### config.mk
export PLATFORM = asap7
export DESIGN_NAME = fetch_unit
export DESIGN_NICKNAME = d
export VERILOG_FILES = /design/src/rtl/fetch_unit.sv
export SDC_FILE = /design/constraint.sdc
export NUM_CORES = 1
export LEC_CHECK = 0
export BUFFER_PORTS_ARGS = -buffer_cell BUFx2_ASAP7_75t_R
export CAP_MARGIN = 0
export CORE_UTILIZATION = 64
export CORNER = TC
export CTS_BUF_LIST = BUFx4_ASAP7_75t_R BUFx8_ASAP7_75t_R BUFx16f_ASAP7_75t_R
export DETAILED_ROUTE_END_ITERATION = 6
export GPL_ROUTABILITY_DRIVEN = 1
export HOLD_SLACK_MARGIN = 6.0
export PLACE_DENSITY = 0.95
export SYNTH_ARGS = -nofsm -noshare
export SYNTH_HDL_FRONTEND = slang
export SYNTH_SLANG_ARGS = --single-unit
### constraint.sdc
# times in ps, capacitances in fF
create_clock -name clk -period 1160 [get_ports clk]
set_clock_uncertainty 10 [all_clocks]
set_input_delay 58 -clock clk [delete_from_list [all_inputs] [get_ports clk]]
set_output_delay 58 -clock clk [all_outputs]
set_load 2 [all_outputs]
### src/rtl/fetch_unit.sv
`timescale 1ns/1ps
`default_nettype none
// +--------------------------------------------------------------------------+
// | Module   : fetch_unit                                                    |
// | Purpose  : RV32 instruction-fetch front end. Sequential fetch over a     |
// |            valid/ready memory channel, DEPTH-entry in-order queue to     |
// |            decode, redirect flush with discard of in-flight responses.   |
// |            FETCH_BYPASS_EN: response forwarded to decode in same cycle.  |
// | Revision : 1.0  initial release                                          |
// +--------------------------------------------------------------------------+
module fetch_unit #(
    parameter int              XLEN     = 32,
    parameter int              DEPTH    = 4,
    parameter logic [XLEN-1:0] RESET_PC = '0
) (
    input  logic                       clk,
    input  logic                       rst,
    output logic                       imem_req_valid,
    output logic [XLEN-1:0]            imem_req_addr,
    input  logic                       imem_req_ready,
    input  logic                       imem_resp_valid,
    input  logic [31:0]                imem_resp_data,
    input  logic                       redirect_valid,
    input  logic [XLEN-1:0]            redirect_pc,
    output logic                       deq_valid,
    input  logic                       deq_ready,
    output logic [31:0]                deq_instr,
    output logic [XLEN-1:0]            deq_pc,
    output logic [XLEN-1:0]            deq_pc_plus_4,
    output logic [$clog2(DEPTH+1)-1:0] occupancy
);

    localparam int          AW      = $clog2(DEPTH);
    localparam int          OW      = $clog2(DEPTH+1);
    localparam logic [OW:0] DEPTH_W = (OW+1)'(DEPTH);

    logic [XLEN-1:0] fetch_pc_q, fetch_pc_d;
    logic [AW-1:0]   rd_ptr_q, rd_ptr_d;
    logic [AW-1:0]   wr_ptr_q, wr_ptr_d;
    logic [AW-1:0]   fill_ptr_q, fill_ptr_d;
    logic [OW-1:0]   occ_q, occ_d;
    logic [OW-1:0]   pend_q, pend_d;
    logic [OW-1:0]   drop_q, drop_d;
    logic [XLEN-1:0] pc_q    [DEPTH];
    logic [31:0]     instr_q [DEPTH];

    logic [OW-1:0]   w_filled;
    logic [OW:0]     w_budget;
    logic            w_req_fire;
    logic            w_resp_drop;
    logic            w_resp_fill;
    logic            w_byp;
    logic            w_deq_fire;

    // Entries rd..fill-1 are filled, fill..wr-1 are pending (responses are in order).
    assign w_filled    = occ_q - pend_q;
    assign w_budget    = {1'b0, occ_q} + {1'b0, drop_q};
    assign w_resp_drop = imem_resp_valid && (drop_q != '0);
    assign w_resp_fill = imem_resp_valid && (drop_q == '0) && (pend_q != '0);

    assign imem_req_valid = rst && (w_budget < DEPTH_W) && !redirect_valid;
    assign imem_req_addr  = fetch_pc_q;
    assign w_req_fire     = imem_req_valid && imem_req_ready;

`ifdef FETCH_BYPASS_EN
    assign w_byp     = (w_filled == '0) && w_resp_fill;
    assign deq_instr = w_byp ? imem_resp_data : instr_q[rd_ptr_q];
`else
    assign w_byp     = 1'b0;
    assign deq_instr = instr_q[rd_ptr_q];
`endif

    assign deq_valid     = ((w_filled != '0) || w_byp) && !redirect_valid;
    assign deq_pc        = pc_q[rd_ptr_q];
    assign deq_pc_plus_4 = deq_pc + XLEN'(4);
    assign w_deq_fire    = deq_valid && deq_ready;
    assign occupancy     = occ_q;

    always_comb begin
        fetch_pc_d = fetch_pc_q;
        rd_ptr_d   = rd_ptr_q;
        wr_ptr_d   = wr_ptr_q;
        fill_ptr_d = fill_ptr_q;
        occ_d      = occ_q;
        pend_d     = pend_q;
        drop_d     = drop_q;
        if (redirect_valid) begin
            // Every pending entry turns into a response to discard, less one already arriving now.
            fetch_pc_d = redirect_pc & ~XLEN'(3);
            rd_ptr_d   = '0;
            wr_ptr_d   = '0;
            fill_ptr_d = '0;
            occ_d      = '0;
            pend_d     = '0;
            drop_d     = drop_q + pend_q - OW'(w_resp_drop || w_resp_fill);
        end else begin
            if (w_req_fire) begin
                fetch_pc_d = fetch_pc_q + XLEN'(4);
                wr_ptr_d   = wr_ptr_q + AW'(1);
            end
            if (w_resp_drop) begin
                drop_d = drop_q - OW'(1);
            end
            if (w_resp_fill) begin
                fill_ptr_d = fill_ptr_q + AW'(1);
            end
            if (w_deq_fire) begin
                rd_ptr_d = rd_ptr_q + AW'(1);
            end
            occ_d  = occ_q + OW'(w_req_fire) - OW'(w_deq_fire);
            pend_d = pend_q + OW'(w_req_fire) - OW'(w_resp_fill);
        end
    end

    always_ff @(posedge clk or negedge rst) begin
        if (!rst) begin
            fetch_pc_q <= RESET_PC;
            rd_ptr_q   <= '0;
            wr_ptr_q   <= '0;
            fill_ptr_q <= '0;
            occ_q      <= '0;
            pend_q     <= '0;
            drop_q     <= '0;
        end else begin
            fetch_pc_q <= fetch_pc_d;
            rd_ptr_q   <= rd_ptr_d;
            wr_ptr_q   <= wr_ptr_d;
            fill_ptr_q <= fill_ptr_d;
            occ_q      <= occ_d;
            pend_q     <= pend_d;
            drop_q     <= drop_d;
        end
    end

    // Payload storage needs no reset: validity lives entirely in the counters.
    always_ff @(posedge clk) begin
        if (w_req_fire) begin
            pc_q[wr_ptr_q] <= fetch_pc_q;
        end
        if (w_resp_fill && !redirect_valid) begin
            instr_q[fill_ptr_q] <= imem_resp_data;
        end
    end

endmodule
`default_nettype wire

-- Yosys cells after proc, flatten, opt, wreduce, memory -nomap -nowiden
Memory sizes are Yosys's and may differ from the RTL's.
Index checks and enable logic that the tools add are counted.
- memory bits (writable): 256
- bits in registers: 47
- logic and storage cells: 59
- memories kept: 2
- input bits: 70
- multiplexer cells: 16
- reductions and logical operators: 19
- $lt $le $gt $ge: 1
- add/subtract/negate cells: 14
- memory list (name ; words ; bits a word ; rd ports ; clocked after memory_dff ; write ports ; RTL line ; RTL):
    instr_q ; 4 ; 32 ; 1 ; 0 ; 1 ; 45 ; logic [31:0] instr_q [DEPTH];
    pc_q ; 4 ; 32 ; 1 ; 0 ; 1 ; 44 ; logic [XLEN-1:0] pc_q [DEPTH];
- operators with widths (cell ; count):
    $add 32x3->32 const B ; 2
    $mux 32 ; 2
    $mux 2 ; 6
    $mux 3 ; 4
    $logic_and 1x1->1 ; 9
    $reduce_bool 3->1 ; 3
    $sub 3x1->3 ; 3
    $reduce_bool 2->1 ; 4
    $add 2x1->2 const B ; 3
    $add 3x1->3 ; 2
    $add 3x3->4 ; 1
    $lt 4x3->1 const B ; 1
    $mux 1 ; 4
    $add 3x3->3 ; 1
    $logic_not 3->1 ; 1
    $sub 3x1->3 const B ; 1
    $sub 3x3->3 ; 1
    $logic_not 1->1 ; 1
    $logic_or 1x1->1 ; 1

-- Depth between registers and ports, before layout
Gate-level depths: netlist of the first run.
- depth in word-level cells: 8
- gate-level depth with buffers: 11

-- Worst setup path after synthesis of the first run
No wires, ideal clock.
- path type: register -> output
- start point: register rd_ptr_q[1]
- end point: output port deq_pc_plus_4[31]
- setup slack: 715.8 ps
- cell stages (with the launch flop): 10
- data required time: 1092.0 ps
- arrival: 376.2 ps
- cells stage by stage: DFFASRHQNx1 -> INVx2 -> BUFx2 -> OA211x2 -> OA222x2 -> AND4x2 -> AND4x1 -> BUFx3 -> AND4x1 -> XOR2x1
- word-level cells in the longest chain between the ends: 2
- RTL lines (what ; RTL line ; RTL):
    start, declared ; 38 ; logic [AW-1:0] rd_ptr_q, rd_ptr_d;
    start signal, assigned ; 126 ; rd_ptr_q <= rd_ptr_d;
    $mem_v2 4x32 ; - ;
    $add 32x3->32 ; 75 ; assign deq_pc_plus_4 = deq_pc + XLEN'(4);
    end, declared ; 29 ; output logic [XLEN-1:0] deq_pc_plus_4,
Every way passes these cells.

-- Worst setup path after layout of the first run
- start point: register rd_ptr_q[0]
- end point: output port deq_pc_plus_4[31]
The elaborated chain is that of the path after synthesis.

==> metrics.txt, run 1 <==
status=complete, but fails checks; failing checks=max-slew violations; clock network power share=about a fifth; crit path time final=790.6 ps; most common cell in the synthesized netlist=DFFHQNx1; WL/cell=about 2.1 um; endpoints failing hold=0; post-cts sizing count=0; Max Cap Violations=0; CP max FO=132; Die Y-Extent=20.29 um; Area Growth Syn to Fin=12.91%; critical path class=reg -> out; WL M2=1451 um; Leakage=roughly 220 nW; M3 WL post-DR=approximately 2200 um; Synth Instances=1670; die extent in x=around 20 um; DR vias/cell=7.493; share of the synthesized area in the top cell type=33.78%; Clock Path Buffers=3; asr flop ratio synth=~15%; vias in the first global route=14660; Fmax=1265 MHz; final core utilization=73.21%; Primary FF master, synth=DFFHQNx1; Final nets=2005; routed vias=around 16000; Slew headroom=-25.55%; setup tns final=0 ps; max-slew violations=58; final wirelength=4427 um; switching part of the total=35.08%; flops & latches, synth=293; Mapped Area=214.1 um^2; Die ar.=411.6 um^2; row count=67; Tightest Pin Transition=401.8 ps; Initial DRC Count=432; first-pass GRT wire length=roughly 7000 um; worst vdd ir=1.638 mV; H-tree lvl count=2; Sw Pwr=453.3 uW; internal power=around 840 uW; worst hold slack=between 9 and 10 ps; CP Data Arrival Time=723 ps; total track usage=12.76%; Req. time, crit path=1092 ps; top cells by count, synth=DFFHQNx1, AO21x1, NAND2x1, NOR2x1, BUFx2; Initial DRT Pass Iterations=4; Power per Cell Area=roughly 5300 nW/um^2; fin cells=2090; RSZ-0062 raised after global routing=no; Setup Viol. Count Final=0; Final GP Congestion=between 0.5 and 0.6; initial core utilization=64.84%; sequential share of the synthesized area=between 40% and 50%; PortBufs=194; CP Capture Type=output pin; dpl cells=1907; M4 wire len=579 um; syn avg cell area=0.1282 um^2; worst skew pair latency=94 ps; Hold Path Class=in -> async; DRC=0; share of layout cells above drive strength 1=38.19%; largest net degree at the start of global routing=133; gr ovfl total=0; Post-DRT Antenna Nets=0; ranking of synthesized cells by area=DFFHQNx1, AO21x1, NAND2x1, DFFASRHQNx1, OA21x2; total CTS buffers=36; Post-DP HPWL=2740 um; ant diodes=0; CTS root buf=BUFx4; I/O pins=203; clk sinks=~290; Core Area=330.2 um^2; Cell variety after synth=40; Comb pwr share=47.0%; worst setup margin=369.4 ps; fin crit share=68.15%; Reg power frac=34.0%; Yosys Warn Count=1; Worst setup SP type=flop; DP Worst Slack=579.1 ps; CTS tree=done; post-CTS setup buffer count=0; Worst-path clk slew=15 ps; Synth area leader=DFFHQNx1
kinds of logic (layout without fill, tap and decap cells):
group / count (synthesis) / after routing / synth area share [%]
AOI/OAI and AO/OA: 516 / 516 / 24.58
xor gates and xnor gates: 44 / 44 / 3.310
adders and majority gates: 4 / 4 / 0.3473
buffers and inverters: 289 / 526 / 8.213
DFF: 293 / 293 / 41.75
other: 2 / 51 / 0.04086
and+or+nand+nor: 522 / 522 / 21.77
critical path, cell delays in order, from the launching register on:
cell         delay (ps)
DFFASRHQNx1          72
BUFx10               47
NAND2x1              62
OA211x2              39
OA222x2              50
AND4x2               53
AND4x1               70
AND4x1               57
XOR2x1               26
BUFx2                24
sequential cells by signal (all words and copies together), names as in the netlist:
| register | count |
|---|---|
| imem_req_addr | 30 |
| instr_q | 128 |
| wr_ptr_q | 2 |
| fill_ptr_q | 2 |
| rd_ptr_q | 2 |
| pend_q | 3 |
| pc_q | 120 |
| drop_q | 3 |
| occupancy | 3 |
cell type report:
cell class | instances | area (um^2)
inverter | 135 | 5.963
tie | 51 | 2.231
clock inverter | 6 | 0.4082
fill | 1390 | 88.46
tap | 134 | 3.907
multi-input combinational | 1086 | 107.0
sequential | 293 | 89.38
timing repair buffer | 329 | 24.30
clock buffer | 56 | 8.486
routing by layer:
layer,up-vias,part of all wire (%),GRT usage (%)
M1,5972,-,-
M2,8305,33,28.77
M3,1185,50,27.16
M4,199,13,2.953
M5,0,3.9,3.022
M6,0,0,0
M7,-,0,0
per-stage QoR:
step / area [um^2] / total power, mW
floorplan: 216.2 / 0.9243
global placement: 224.0 / 1.032
detailed placement: 224.0 / 1.042
CTS: 241.1 / 1.287
global route: 241.7 / 1.329
finish: 241.7 / 1.292
cells in the final DEF, fill, tap and decap left out, types with 14 or more instances in the layout:
| cell type | instances |
|---|---|
| OA21x2 | 128 |
| DFFHQNx1 | 248 |
| AND4x1 | 14 |
| DFFASRHQNx1 | 45 |
| BUFx8 | 35 |
| OA211x2 | 80 |
| OR2x2 | 67 |
| AND3x1 | 27 |
| XOR2x2 | 21 |
| TIEHIx1 | 45 |
| AO21x1 | 220 |
| NOR2x1 | 148 |
| BUFx2 | 315 |
| NAND2x1 | 201 |
| INVx1 | 132 |
| OAI21x1 | 52 |
| AND2x2 | 28 |
| XNOR2x2 | 21 |
| BUFx4 | 20 |
repair_timing:
action,in CTS,in global routing
setup endpoints to repair,0,0
hold endpoints to repair,202,9
hold buffers,112,9
power groups by stage:
stage	registers [mW]	logic, mW	clock network [mW]
after floorplan	0.440	0.484	0
after global placement	0.447	0.585	0
after detailed placement	0.448	0.594	0
after CTS	0.439	0.603	0.245
after global routing	0.443	0.632	0.255
final	0.440	0.608	0.245
worst paths after layout:
check	from	to	slack (ps)	cells past startpoint
worst min register to register	pc_q[1][28]	pc_q[1][28]	56	2
worst max register to register	drop_q[0]	pc_q[2][11]	633	6
worst max-delay path	rd_ptr_q[0]	deq_pc_plus_4[31]	369	9
max in group asynchronous	rst	imem_req_addr[25]	1076	2
worst min-delay path	rst	rd_ptr_q[0]	10	2
min in group clk	redirect_pc[26]	imem_req_addr[26]	11	5
Note: power is estimated with default switching activity, not from simulation.
==> run 2, diff against run 1 <==
--- a/config.mk
+++ b/config.mk
@@ -7,13 +7,13 @@
 export LEC_CHECK = 0
 export BUFFER_PORTS_ARGS = -buffer_cell BUFx2_ASAP7_75t_R
 export CAP_MARGIN = 0
-export CORE_UTILIZATION = 64
+export CORE_UTILIZATION = 53
 export CORNER = TC
 export CTS_BUF_LIST = BUFx4_ASAP7_75t_R BUFx8_ASAP7_75t_R BUFx16f_ASAP7_75t_R
 export DETAILED_ROUTE_END_ITERATION = 6
 export GPL_ROUTABILITY_DRIVEN = 1
 export HOLD_SLACK_MARGIN = 6.0
-export PLACE_DENSITY = 0.95
+export PLACE_DENSITY = 0.86
 export SYNTH_ARGS = -nofsm -noshare
 export SYNTH_HDL_FRONTEND = slang
 export SYNTH_SLANG_ARGS = --single-unit
==> constraint.sdc (replaced) <==
# times in ps, capacitances in fF
create_clock -name clk -period 640 [get_ports clk]
set_clock_uncertainty 10 [all_clocks]
set_input_delay 32 -clock clk [delete_from_list [all_inputs] [get_ports clk]]
set_output_delay 32 -clock clk [all_outputs]
set_load 2 [all_outputs]
==> run 2 against run 1 <==
Against the previous run:
- the run now ends clean
- first-iteration DRC count down 25%
- worst hold slack better by 2.3 ps
- die area up 19%
- non-clock buffer count up 175
- global-route usage down 0.91 points
- register-to-register slack worse by 470 ps
- sequential share of layout area down 2.1 points
- cell count up 9.2%
- combinational power up 86%
- total power up 85%
- clock-buffer cell count down 1
- critical path depth unchanged
- largest cell class unchanged
- largest power group unchanged
- highest routed layer is now M6
==> metrics.txt, run 2 (synthesis gave the netlist of run 1 again) <==
status=complete, no violations; worst vdd ir=3.891 mV (+140%); CP Capture Type=output pin; first-pass GRT wire length=7619 um (+8.5%); Post-DP HPWL=2878 um (+5.0%); DRC=0 (unchanged); commonest non-fill, non-tap cell in the layout=BUFx2; Worst setup SP type=flop; CP max FO=150 (+14%); Core Area=400.3 um^2 (+21%); fillcell total=1637 (+18%); Final GP Congestion=0.5538 (-1.8%); cell area after layout=256.0 um^2 (+5.9%); I/O pins=203 (unchanged); gr ovfl total=0 (unchanged); Final nets=2180 (+8.7%); multi-input logic area=107.1 um^2 (about the same); die extent in x=22.10 um (+8.9%); clk sinks=293 (unchanged); Max Cap Violations=0 (unchanged); most frequent cells in the layout=BUFx2, DFFHQNx1, AO21x1; Sequential cell area=89.38 um^2 (unchanged); fin cells=2282 (+9.2%); routed vias=16480 (+5.3%); H-tree lvl count=2 (unchanged); Tightest Pin Transition=234.3 ps (-167.5 ps); endpoints failing hold=0 (unchanged); worst hold slack=11.87 ps (+2.272 ps); total CTS buffers=36 (unchanged); Worst-path clk slew=16 ps (about the same); initial core utilization=53.49% (-11 points); setup tns final=0 ps (unchanged); share of layout cells above drive strength 1=43.39% (+5.2 points); dpl cells=1927 (+1.0%); Initial DRC Count=323 (-25%); fin crit share=a little under 100%; Die Y-Extent=22.10 um (+8.9%); Setup Viol. Count Final=0 (unchanged); RSZ-0062 raised after global routing=no; CTS tree=done; CTS root buf=BUFx4; Clock Path Buffers=3 (unchanged); vias in the first global route=15590 (+6.4%); max-slew violations=0 (-100%); Hold Path Class=in -> reg; Initial DRT Pass Iterations=4 (unchanged); Power per Cell Area=9349 nW/um^2 (+75%); Leakage=231.9 nW (+7.6%); largest net degree at the start of global routing=151 (+14%); Area Growth Syn to Fin=19.59%; Fmax=1612 MHz; CP Data Arrival Time=579 ps (-144 ps); most flop-heavy register=instr_q; Die ar.=488.3 um^2 (+19%); final wirelength=4859 um (+9.8%); WL/cell=2.129 um (+0.52%); crit path time final=620.5 ps; DR vias/cell=7.223 (-3.6%); dpl cell area=225.1 um^2 (+0.49%); total track usage=11.85% (-0.91 points); final core utilization=63.96% (-9.2 points); row count=74 (+10%); Post-DRT Antenna Nets=0 (unchanged); number of flip-flops in the largest register=128 (unchanged); Slew headroom=26.79% (+52 points); worst skew pair latency=102 ps (+8 ps); PortBufs=194 (unchanged); ant diodes=0 (unchanged); Req. time, crit path=598 ps (-494 ps); critical path class=reg -> out
## run 2: changes by cell type in the layout (fill, tap and decap cells not counted), moves of 2 or more
cell    before  now
BUFx8       35   39
BUFx4       20   16
INVx3        5    3
BUFx6f       0    3
BUFx2      315  483
INVx2        4    7
BUFx3       13   16
## run 2: worst max-delay path: stages (launching register included)
cell and delay, ps:
DFFASRHQNx1 78, BUFx12f 43, OR2x2 52, OAI21x1 9
AO21x1 46, AND4x1 44, AND4x2 58, AND4x1 50
XOR2x1 28, BUFx2 25
## run 2: worst paths after layout
kind / end / slack (ps) / from / cells past startpoint
worst max-delay path: deq_pc_plus_4[31] / 19 / rd_ptr_q[0] / 9
worst min-delay path: rd_ptr_q[0] / 12 / deq_ready / 6
worst max register to register: imem_req_addr[31] / 161 / imem_req_addr[2] / 9
worst min register to register: pc_q[1][30] / 55 / pc_q[1][30] / 2
max in group asynchronous: rd_ptr_q[1] / 528 / rst / 5
min in group asynchronous: imem_req_addr[17] / 29 / rst / 5
## run 2: per-stage QoR
step,power [mW],worst slack [ps]
2_1_floorplan,1.675,221.8
3_3_place_gp,1.883,111.4
3_5_place_dp,1.897,108.8
4_1_cts,2.388,0.06711
5_1_grt,2.467,8.366
6_report,2.393,19.48
## run 2: what timing repair did
item / CTS / global route
setup endpoints to repair: 0 / 8
setup buffers: 0 / 1
gates resized for setup: 0 / 3
hold buffers: 286 / 3
hold endpoints to repair: 216 / 3
## run 2: final cells by class
cell class	instances	area share, %
Multi-Input combinational cell	1086	41.82
Sequential cell	293	34.91
Timing Repair Buffer	504	14.61
Clock buffer	55	3.388
Inverter	135	2.329
Tap cell	148	1.686
Tie cell	51	0.8713
Clock inverter	10	0.3872
## run 2: layer usage
layer	track usage, %	vias to the layer above	wire length (um)
M4	3.267	192	641
M7	0	-	0
M3	25.04	1257	2439
M5	3.395	2	183
M2	25.85	8706	1587
M6	0.1671	0	7
M1	-	6327	-
## run 2: power by group
group,switching (mW),internal (mW)
sequential,0.0928,0.704
combinational,0.550,0.581
clock,0.203,0.263
total,0.845,1.55
